File: src/rtl/seq_catch_sched.sv
// seq_catch_sched: time-shares one "101" sequence catcher among N_CH
// candidate signals. Each channel is routed to the catcher, armed, and
// watched for up to WIN_LEN enabled cycles. The result goes into hit_vec,
// and a saturating match counter is kept across passes.
// Optional build macro: SEQ_SCHED_CONTINUOUS_EN. When it is defined, start
// held high in DONE rolls straight into the next pass.
module seq_catch_sched #(
    parameter int N_CH    = 3,
    parameter int WIN_LEN = 16,
    parameter int CNT_W   = 8
) (
    input  logic                    clk,
    input  logic                    rst,
    input  logic                    start,
    input  logic                    en,
    input  logic [N_CH-1:0]         ch_sig,
    input  logic                    cat_match,
    output logic                    cat_start,
    output logic                    cat_en,
    output logic                    cat_tracked,
    output logic [$clog2(N_CH)-1:0] sel,
    output logic [N_CH-1:0]         hit_vec,
    output logic [CNT_W-1:0]        match_cnt,
    output logic                    busy,
    output logic                    done
);

    localparam int SEL_W = $clog2(N_CH);
    localparam int TMR_W = 8;
    localparam logic [TMR_W-1:0] TMR_LAST = TMR_W'(WIN_LEN - 1);
    localparam logic [SEL_W-1:0] SEL_LAST = SEL_W'(N_CH - 1);

    typedef enum logic [2:0] {
        S_IDLE  = 3'd0,
        S_ARM   = 3'd1,
        S_WATCH = 3'd2,
        S_NEXT  = 3'd3,
        S_DONE  = 3'd4
    } state_e;

    state_e            state_q;
    logic [SEL_W-1:0]  sel_q;
    logic [N_CH-1:0]   hit_q;
    logic [CNT_W-1:0]  cnt_q;
    logic [TMR_W-1:0]  tmr_q;

    logic [N_CH-1:0]   sel_onehot_d;
    logic [CNT_W-1:0]  cnt_d;

    // Saturating increment: the counter sticks once it reaches all-ones.
    function automatic logic [CNT_W-1:0] sat_inc(input logic [CNT_W-1:0] v);
        if (&v) begin
            return v;
        end else begin
            return v + CNT_W'(1);
        end
    endfunction

    // Compute the hit bit for the routed channel and the next match count.
    always_comb begin
        sel_onehot_d = N_CH'(1) << sel_q;
        cnt_d        = sat_inc(cnt_q);
    end

    // Scheduler FSM. en low freezes every register. Reset overrides both en and start.
    always_ff @(posedge clk) begin
        if (!rst) begin
            state_q <= S_IDLE;
            sel_q   <= '0;
            hit_q   <= '0;
            cnt_q   <= '0;
            tmr_q   <= '0;
        end else if (en) begin
            case (state_q)
                S_IDLE: begin
                    if (start) begin
                        state_q <= S_ARM;
                        sel_q   <= '0;
                        hit_q   <= '0;
                        tmr_q   <= '0;
                    end else begin
                        state_q <= S_IDLE;
                    end
                end
                S_ARM: begin
                    state_q <= S_WATCH;
                    tmr_q   <= '0;
                end
                S_WATCH: begin
                    tmr_q <= tmr_q + TMR_W'(1);
                    if (cat_match) begin
                        // Early exit. A match on the last window cycle still counts.
                        hit_q   <= hit_q | sel_onehot_d;
                        cnt_q   <= cnt_d;
                        state_q <= S_NEXT;
                    end else if (tmr_q == TMR_LAST) begin
                        state_q <= S_NEXT;
                    end else begin
                        state_q <= S_WATCH;
                    end
                end
                S_NEXT: begin
                    // The catcher is disabled in this state so its history flushes before the next channel.
                    if (sel_q == SEL_LAST) begin
                        state_q <= S_DONE;
                    end else begin
                        sel_q   <= sel_q + SEL_W'(1);
                        state_q <= S_ARM;
                    end
                end
                S_DONE: begin
`ifdef SEQ_SCHED_CONTINUOUS_EN
                    if (start) begin
                        state_q <= S_ARM;
                        sel_q   <= '0;
                        hit_q   <= '0;
                        tmr_q   <= '0;
                    end else begin
                        state_q <= S_IDLE;
                    end
`else
                    state_q <= S_IDLE;
`endif
                end
                default: begin
                    state_q <= S_IDLE;
                end
            endcase
        end else begin
            state_q <= state_q;
        end
    end

    // Outputs are decoded from registered state. The strobes are gated by en so a freeze silences them.
    assign cat_start   = en & (state_q == S_ARM);
    assign cat_en      = en & ((state_q == S_ARM) | (state_q == S_WATCH));
    assign done        = en & (state_q == S_DONE);
    assign busy        = (state_q != S_IDLE);
    assign sel         = sel_q;
    assign hit_vec     = hit_q;
    assign match_cnt   = cnt_q;
    assign cat_tracked = ch_sig[sel_q];

endmodule

File: config.mk
export PLATFORM = ihp-sg13g2
export DESIGN_NAME = seq_catch_sched
export DESIGN_NICKNAME = d
export VERILOG_FILES = /design/src/rtl/seq_catch_sched.sv
export SDC_FILE = /design/constraint.sdc
export NUM_CORES = 1
export LEC_CHECK = 0
export BUFFER_PORTS_ARGS = -buffer_cell sg13g2_buf_2
export CAP_MARGIN = 30
export CORE_AREA = 20 20 95 98
export CTS_CLUSTER_DIAMETER = 60
export DETAILED_ROUTE_END_ITERATION = 7
export DIE_AREA = 0 0 115 118
export MAX_ROUTING_LAYER = Metal4
export PLACE_DENSITY_LB_ADDON = 0.12
export SLEW_MARGIN = 20
export SYNTH_ARGS = -nofsm -noshare
export SYNTH_HDL_FRONTEND = slang
export SYNTH_SLANG_ARGS = --single-unit
export TNS_END_PERCENT = 100
File: constraint.sdc
create_clock -name clk -period 3.15 [get_ports clk]
set_input_delay 0.63 -clock clk [delete_from_list [all_inputs] [get_ports clk]]
set_output_delay 0.63 -clock clk [all_outputs]
set_load 0.02 [all_outputs]
==> qor.csv, run 1 <==
metric,value,unit
Reg area,0.00118,mm²
Metal3 WL,2160,µm
GP Congestion,0.678,
initial antenna violation count,0,
Fin. Hold Viols,0,
WP data arrival,1.17,ns
Metal4 WL,112,µm
path length in cells of the critical path,4,
Reg2Reg Depth,5,
period utilisation layout,57.2,%
std cell rows,19,
Worst Setup SP,en,
critical path endpoint category,output port,
"Top cell by count, worst path",buf_2,
post-DR wirelength/cell,21.1,µm
register bit total from synthesis,24,
Max Clock Freq,555,MHz
slew margin rel.,90.9,%
Initial DRC Count,33,
grt total ovfl,0,
vias in the first global route,1193,
Yosys top cell area share,47.4,%
H-tree levels,2,
Critical Path End,cat_start,
Worst R2R Start,state_q[1],
Overall Global Routing Usage,6.38,%
reg-to-reg endpoint,match_cnt[6],
DP HPWL,3490,µm
Synth Flop Type,dfrbpq_1,
"non-filler cells, final",208,
area of the core region,0.00534,mm²
"Clk pin slew, worst setup/hold paths",0.04,ns
# hold bufs at CTS,0,
routed via count,1192,
largest net degree at the start of global routing,9,
Setup Skew,0.00340,ns
setup bufs post-CTS,0,
Detail Route Antenna Nets,0,
ranking of synthesized cells by area,"dfrbpq_1, a21oi_1, nor2_1, o21ai_1, nand3_1",
CTS sink cnt,24,
Max Transition Viols Final,0,
"Distinct cells, synth",30,
fillers,314,
minimum clock period,1.80,ns
Crit Path Class,input pin to output port,
Initial Util,46.5,%
mux share of post-synthesis cell area,2.27,%
crit-path max FO,8,
Ant. Diodes,0,
post-layout util,54.4,%
drt via density,5.73,
number of CTS-inserted buffers,5,
sequential area share after synthesis,47.4,%
Skew-Pair Late Insertion Delay,0.19,ns
Root Driver,buf_4,
highest ir drop seen on vdd,2.48,mV
DP Area,0.00284,mm²
Chip Width,115,µm
# DRC,0,
r2r setup slk,1.90,ns
PostCTS Resize Cnt,0,
post-synthesis xor/xnor area fraction,2.34,%
final net count,218,
Pwr per Cell Area,200,mW/mm²
Post-Syn Instances,155,
Placed Cells,203,
max-fanout violation count,0,
tapcell count,0,
share of layout cells above drive strength 1,16.3,%
fin area,0.00291,mm²
clk buf depth,2,
compound-cell area share of the yosys netlist,12.9,%
simple-gate portion of the synthesized area,30.5,%
worst path bufs/invs,2,
Critical Path Source Type,input pin,
"commonest cells after routing, fill and taps aside","buf_2, dfrbpq_1, tiehi",
first-pass GRT wire length,6960,µm
Sum Neg Setup Slack,0,ns
leakage,161,nW
area delta synth->final,17.2,%
die area,0.0136,mm²
IO buf count,25,
"most common cell after layout, fill and taps aside",buf_2,
area taken by multi-input logic gates,0.00119,mm²
wire length on Metal2,2110,µm
Mapped Avg Cell Area,16.0,µm²
cell accounting for the most synthesized area,dfrbpq_1,
Yosys Warn Count,1,
I/O pin total,26,
RSZ-0062 raised after global routing,false,
status,completed,
max cap viols,0,
Crit path max-delay family,simple AND/OR/NAND/NOR gates,
DP Worst Slack,1.32,ns
worst hold path type,register to register,
largest stage delay on the critical path,0.16,ns
"Setup violations, final",0,
drt first pass iters,4,
routed wire length,4380,µm
Tightest Pin Transition,0.228,ns
CP Cell Sequence,"buf_2, nand2b_1, nor3_1, buf_2",
largest family of logic cells by synthesized area,simple AND/OR/NAND/NOR gates,
Worst Path Required,2.52,ns
CP max stage cell,nor3_1,
CTS tree,built,
Max Used Layer,Metal4,
die span in y,118,µm
setup slack after layout,1.35,ns
"Cell Area, Synth",0.00248,mm²
[layout make-up]
class / count / share of cell area, %
flip-flops and latches: 24 / 40.4
multi-input cells: 119 / 41.0
tie cells: 24 / 5.99
clock buffers: 5 / 2.50
repair buffers: 29 / 8.80
inverters: 7 / 1.31
[tightest hold or removal path: cells and delay by family (launching register included)]
family	cells	cell delay, ns
AOI/OAI and AO/OA	1	0.05
DFF	1	0.19
and+or+nand+nor	1	0.03
[routing by layer]
metal	GRT usage, %	vias up
Metal4	0	0
Metal1	-	655
Metal3	8.48	20
Metal5	-	-
Metal2	10.1	517
[metrics by stage]
| stage | hold WS (ns) | power, mW |
|---|---|---|
| 2_1_floorplan | 0.288 | 0.456 |
| 3_3_place_gp | 0.276 | 0.467 |
| 3_5_place_dp | 0.283 | 0.468 |
| 4_1_cts | 0.295 | 0.590 |
| 5_1_grt | 0.314 | 0.606 |
| 6_report | 0.292 | 0.583 |
[synthesized netlist by cell type (all sizes together), types with 4 or more instances]
cell type / count
nand4: 7
nand3: 9
nor2: 16
nand2: 7
and4: 4
and2: 5
nor2b: 7
inv: 7
nand2b: 4
o21ai: 10
nor3: 10
dfrbpq: 24
buf: 4
or3: 5
a21oi: 17
[sequential cells by signal (all words and copies together) (netlist names)]
| signal | flops |
|---|---|
| match_cnt | 8 |
| tmr_q | 8 |
| hit_vec | 3 |
| state_q | 3 |
| sel | 2 |
[worst min-delay path by stage]
stage	from	end	slack, ns	cells past startpoint
finish	hit_vec[2]	hit_vec[2]	0.29	2
global route	hit_vec[0]	hit_vec[0]	0.31	2
CTS	hit_vec[2]	hit_vec[2]	0.30	2
detailed placement	hit_vec[2]	hit_vec[2]	0.28	2
global placement	hit_vec[0]	hit_vec[0]	0.28	2
floorplan	tmr_q[3]	tmr_q[3]	0.29	2
[cells by family (layout without fill, tap and decap cells)]
group / count (synthesis) / after routing
DFF: 24 / 24
muxes: 3 / 3
buffers and inverters: 11 / 41
and+or+nand+nor: 79 / 79
AOI/OAI and AO/OA: 33 / 33
xor gates and xnor gates: 4 / 4
other: 1 / 24
[where the power goes]
group | total, mW | switching [mW] | internal, mW
Combinational | 0.0430 | 0.0272 | 0.0158
Clock | 0.120 | 0.0618 | 0.0585
Sequential | 0.420 | 0.00296 | 0.417
Total | 0.583 | 0.0919 | 0.491
Note: power is estimated with default switching activity, not from simulation.
==> run 2: changes to the inputs <==
- clock period: 3.15 -> 1.7 ns (I/O delays scaled with it)
==> run 2 against run 1 <==
Clock power rose by 87%. Count of clock-buffer cells in the layout stayed put. Setup slack lost 1.0 ns. Global-route usage up 0.38 points. Power up 86%. Critical endpoint unchanged. Flip-flop and latch count unchanged. Sequential power grew 85%.
==> qor.csv, run 2 (same netlist as run 1, synthesis figures left out) <==
metric,value,unit,change
area delta synth->final,17.5,%,
Root Driver,buf_4,,
I/O pin total,26,,unchanged
post-DR wirelength/cell,21.6,µm,+2.7%
PostCTS Resize Cnt,0,,unchanged
number of CTS-inserted buffers,5,,unchanged
crit-path max FO,8,,unchanged
IO buf count,25,,unchanged
vias in the first global route,1225,,+2.7%
Pwr Total,1.08,mW,+86%
WP data arrival,1.06,ns,-0.11 ns
clk buf depth,2,,unchanged
switching pwr,0.173,mW,+88%
max-fanout violation count,0,,unchanged
slew margin rel.,90.1,%,-0.80 points
wire length on Metal2,2330,µm,+10%
"most common cell after layout, fill and taps aside",buf_2,,
die area,0.0136,mm²,unchanged
initial antenna violation count,0,,unchanged
largest net degree at the start of global routing,9,,unchanged
Seq pwr share,71.8,%,-0.2 points
# DRC,0,,unchanged
die span in y,118,µm,unchanged
DP Worst Slack,0.314,ns,-1.00 ns
Setup Skew,0.00453,ns,+0.00113 ns
setup slack after layout,0.300,ns,-1.05 ns
tapcell count,0,,unchanged
routed via count,1202,,+0.84%
CTS sink cnt,24,,unchanged
clock network power share,20.6,%,about the same
fin area,0.00292,mm²,+0.25%
minimum clock period,1.40,ns,
setup bufs post-CTS,0,,unchanged
Metal3 WL,2090,µm,-3.0%
drt first pass iters,4,,unchanged
Metal4 WL,97,µm,-13%
Pwr per Cell Area,372,mW/mm²,+85%
# hold bufs at CTS,0,,unchanged
routed wire length,4520,µm,+3.2%
drt via density,5.75,,+0.36%
Initial Util,46.5,%,unchanged
Tightest Pin Transition,0.248,ns,+0.0202 ns
CTS tree,built,,
status,completed,,
DP Area,0.00284,mm²,+0.26%
worst hold path type,register to register,,
Chip Width,115,µm,unchanged
RSZ-0062 raised after global routing,false,,
DP HPWL,3620,µm,+3.8%
area of the core region,0.00534,mm²,unchanged
max cap viols,0,,unchanged
Max Transition Viols Final,0,,unchanged
"Clk pin slew, worst setup/hold paths",0.04,ns,about the same
leakage,160,nW,-0.42%
std cell rows,19,,unchanged
Sw Ratio,16.0,%,+0.21 points
period utilisation layout,82.3,%,
final net count,219,,+0.46%
Ant. Diodes,0,,unchanged
critical path endpoint category,output port,,
Sum Neg Setup Slack,0,ns,unchanged
share of layout cells above drive strength 1,16.3,%,-0.078 points
Gate power share,7.6,%,+0.2 points
"commonest cells after routing, fill and taps aside","buf_2, dfrbpq_1, tiehi",,
Initial DRC Count,55,,+67%
Max Clock Freq,714,MHz,
"Setup violations, final",0,,unchanged
internal power,0.911,mW,+85%
Skew-Pair Late Insertion Delay,0.19,ns,about the same
Fin. Hold Viols,0,,unchanged
GP Congestion,0.677,,-0.22%
Overall Global Routing Usage,6.76,%,+0.38 points
highest ir drop seen on vdd,4.85,mV,+95%
grt total ovfl,0,,unchanged
Worst Path Required,1.36,ns,-1.16 ns
Detail Route Antenna Nets,0,,unchanged
Max Used Layer,Metal4,,
first-pass GRT wire length,7310,µm,+5.0%
Critical Path Source Type,register,,
Crit Path Class,register to output port,,
H-tree levels,2,,unchanged
-- run 2: cell count changes in the layout (fill, tap and decap cells not counted) --
cell   delta
buf_1     +1
-- run 2: routing by layer --
layer,vias to the layer above,GRT usage (%)
Metal5,-,-
Metal4,0,0
Metal3,22,8.09
Metal2,521,11.8
Metal1,659,-
-- run 2: critical path, stage by stage (launching register included) --
cell and delay, ns:
dfrbpq_1 0.19, buf_1 0.15, nand2b_1 0.18, nor3_1 0.19, buf_2 0.16
-- run 2: path summary, 6_finish.rpt --
| check | start | to | slack (ns) | cells past startpoint |
|---|---|---|---|---|
| worst max-delay path | state_q[1] | cat_start | 0.30 | 4 |
| worst min-delay path | hit_vec[0] | hit_vec[0] | 0.29 | 2 |
| worst max register to register | state_q[1] | tmr_q[2] | 0.50 | 6 |
| worst min register to register | hit_vec[0] | hit_vec[0] | 0.29 | 2 |
-- run 2: power by group through the flow --
stage / combinational [mW] / sequential (mW) / clock (mW)
after floorplan: 0.0577 / 0.788 / 0
after global placement: 0.0785 / 0.787 / 0
after detailed placement: 0.0807 / 0.788 / 0
after CTS: 0.0811 / 0.778 / 0.231
after global routing: 0.0908 / 0.778 / 0.255
final: 0.0821 / 0.778 / 0.224
-- run 2: per-stage QoR --
stage               utilization (%)  hold WS [ns]  instances
floorplan                         -         0.288        178
global placement               53.2         0.274        204
detailed placement             53.2         0.287        204
CTS                            54.6         0.299        209
global route                   54.6         0.328        209
finish                         54.6         0.294        209
-- run 2: layout make-up --
cell class / instances / area (µm²)
fillers: 319 / 2430
repair buffers: 30 / 263
flip-flops and latches: 24 / 1180
clock buffers: 5 / 72.6
tie cells: 24 / 174
multi-input cells: 119 / 1190
inverters: 7 / 38.1
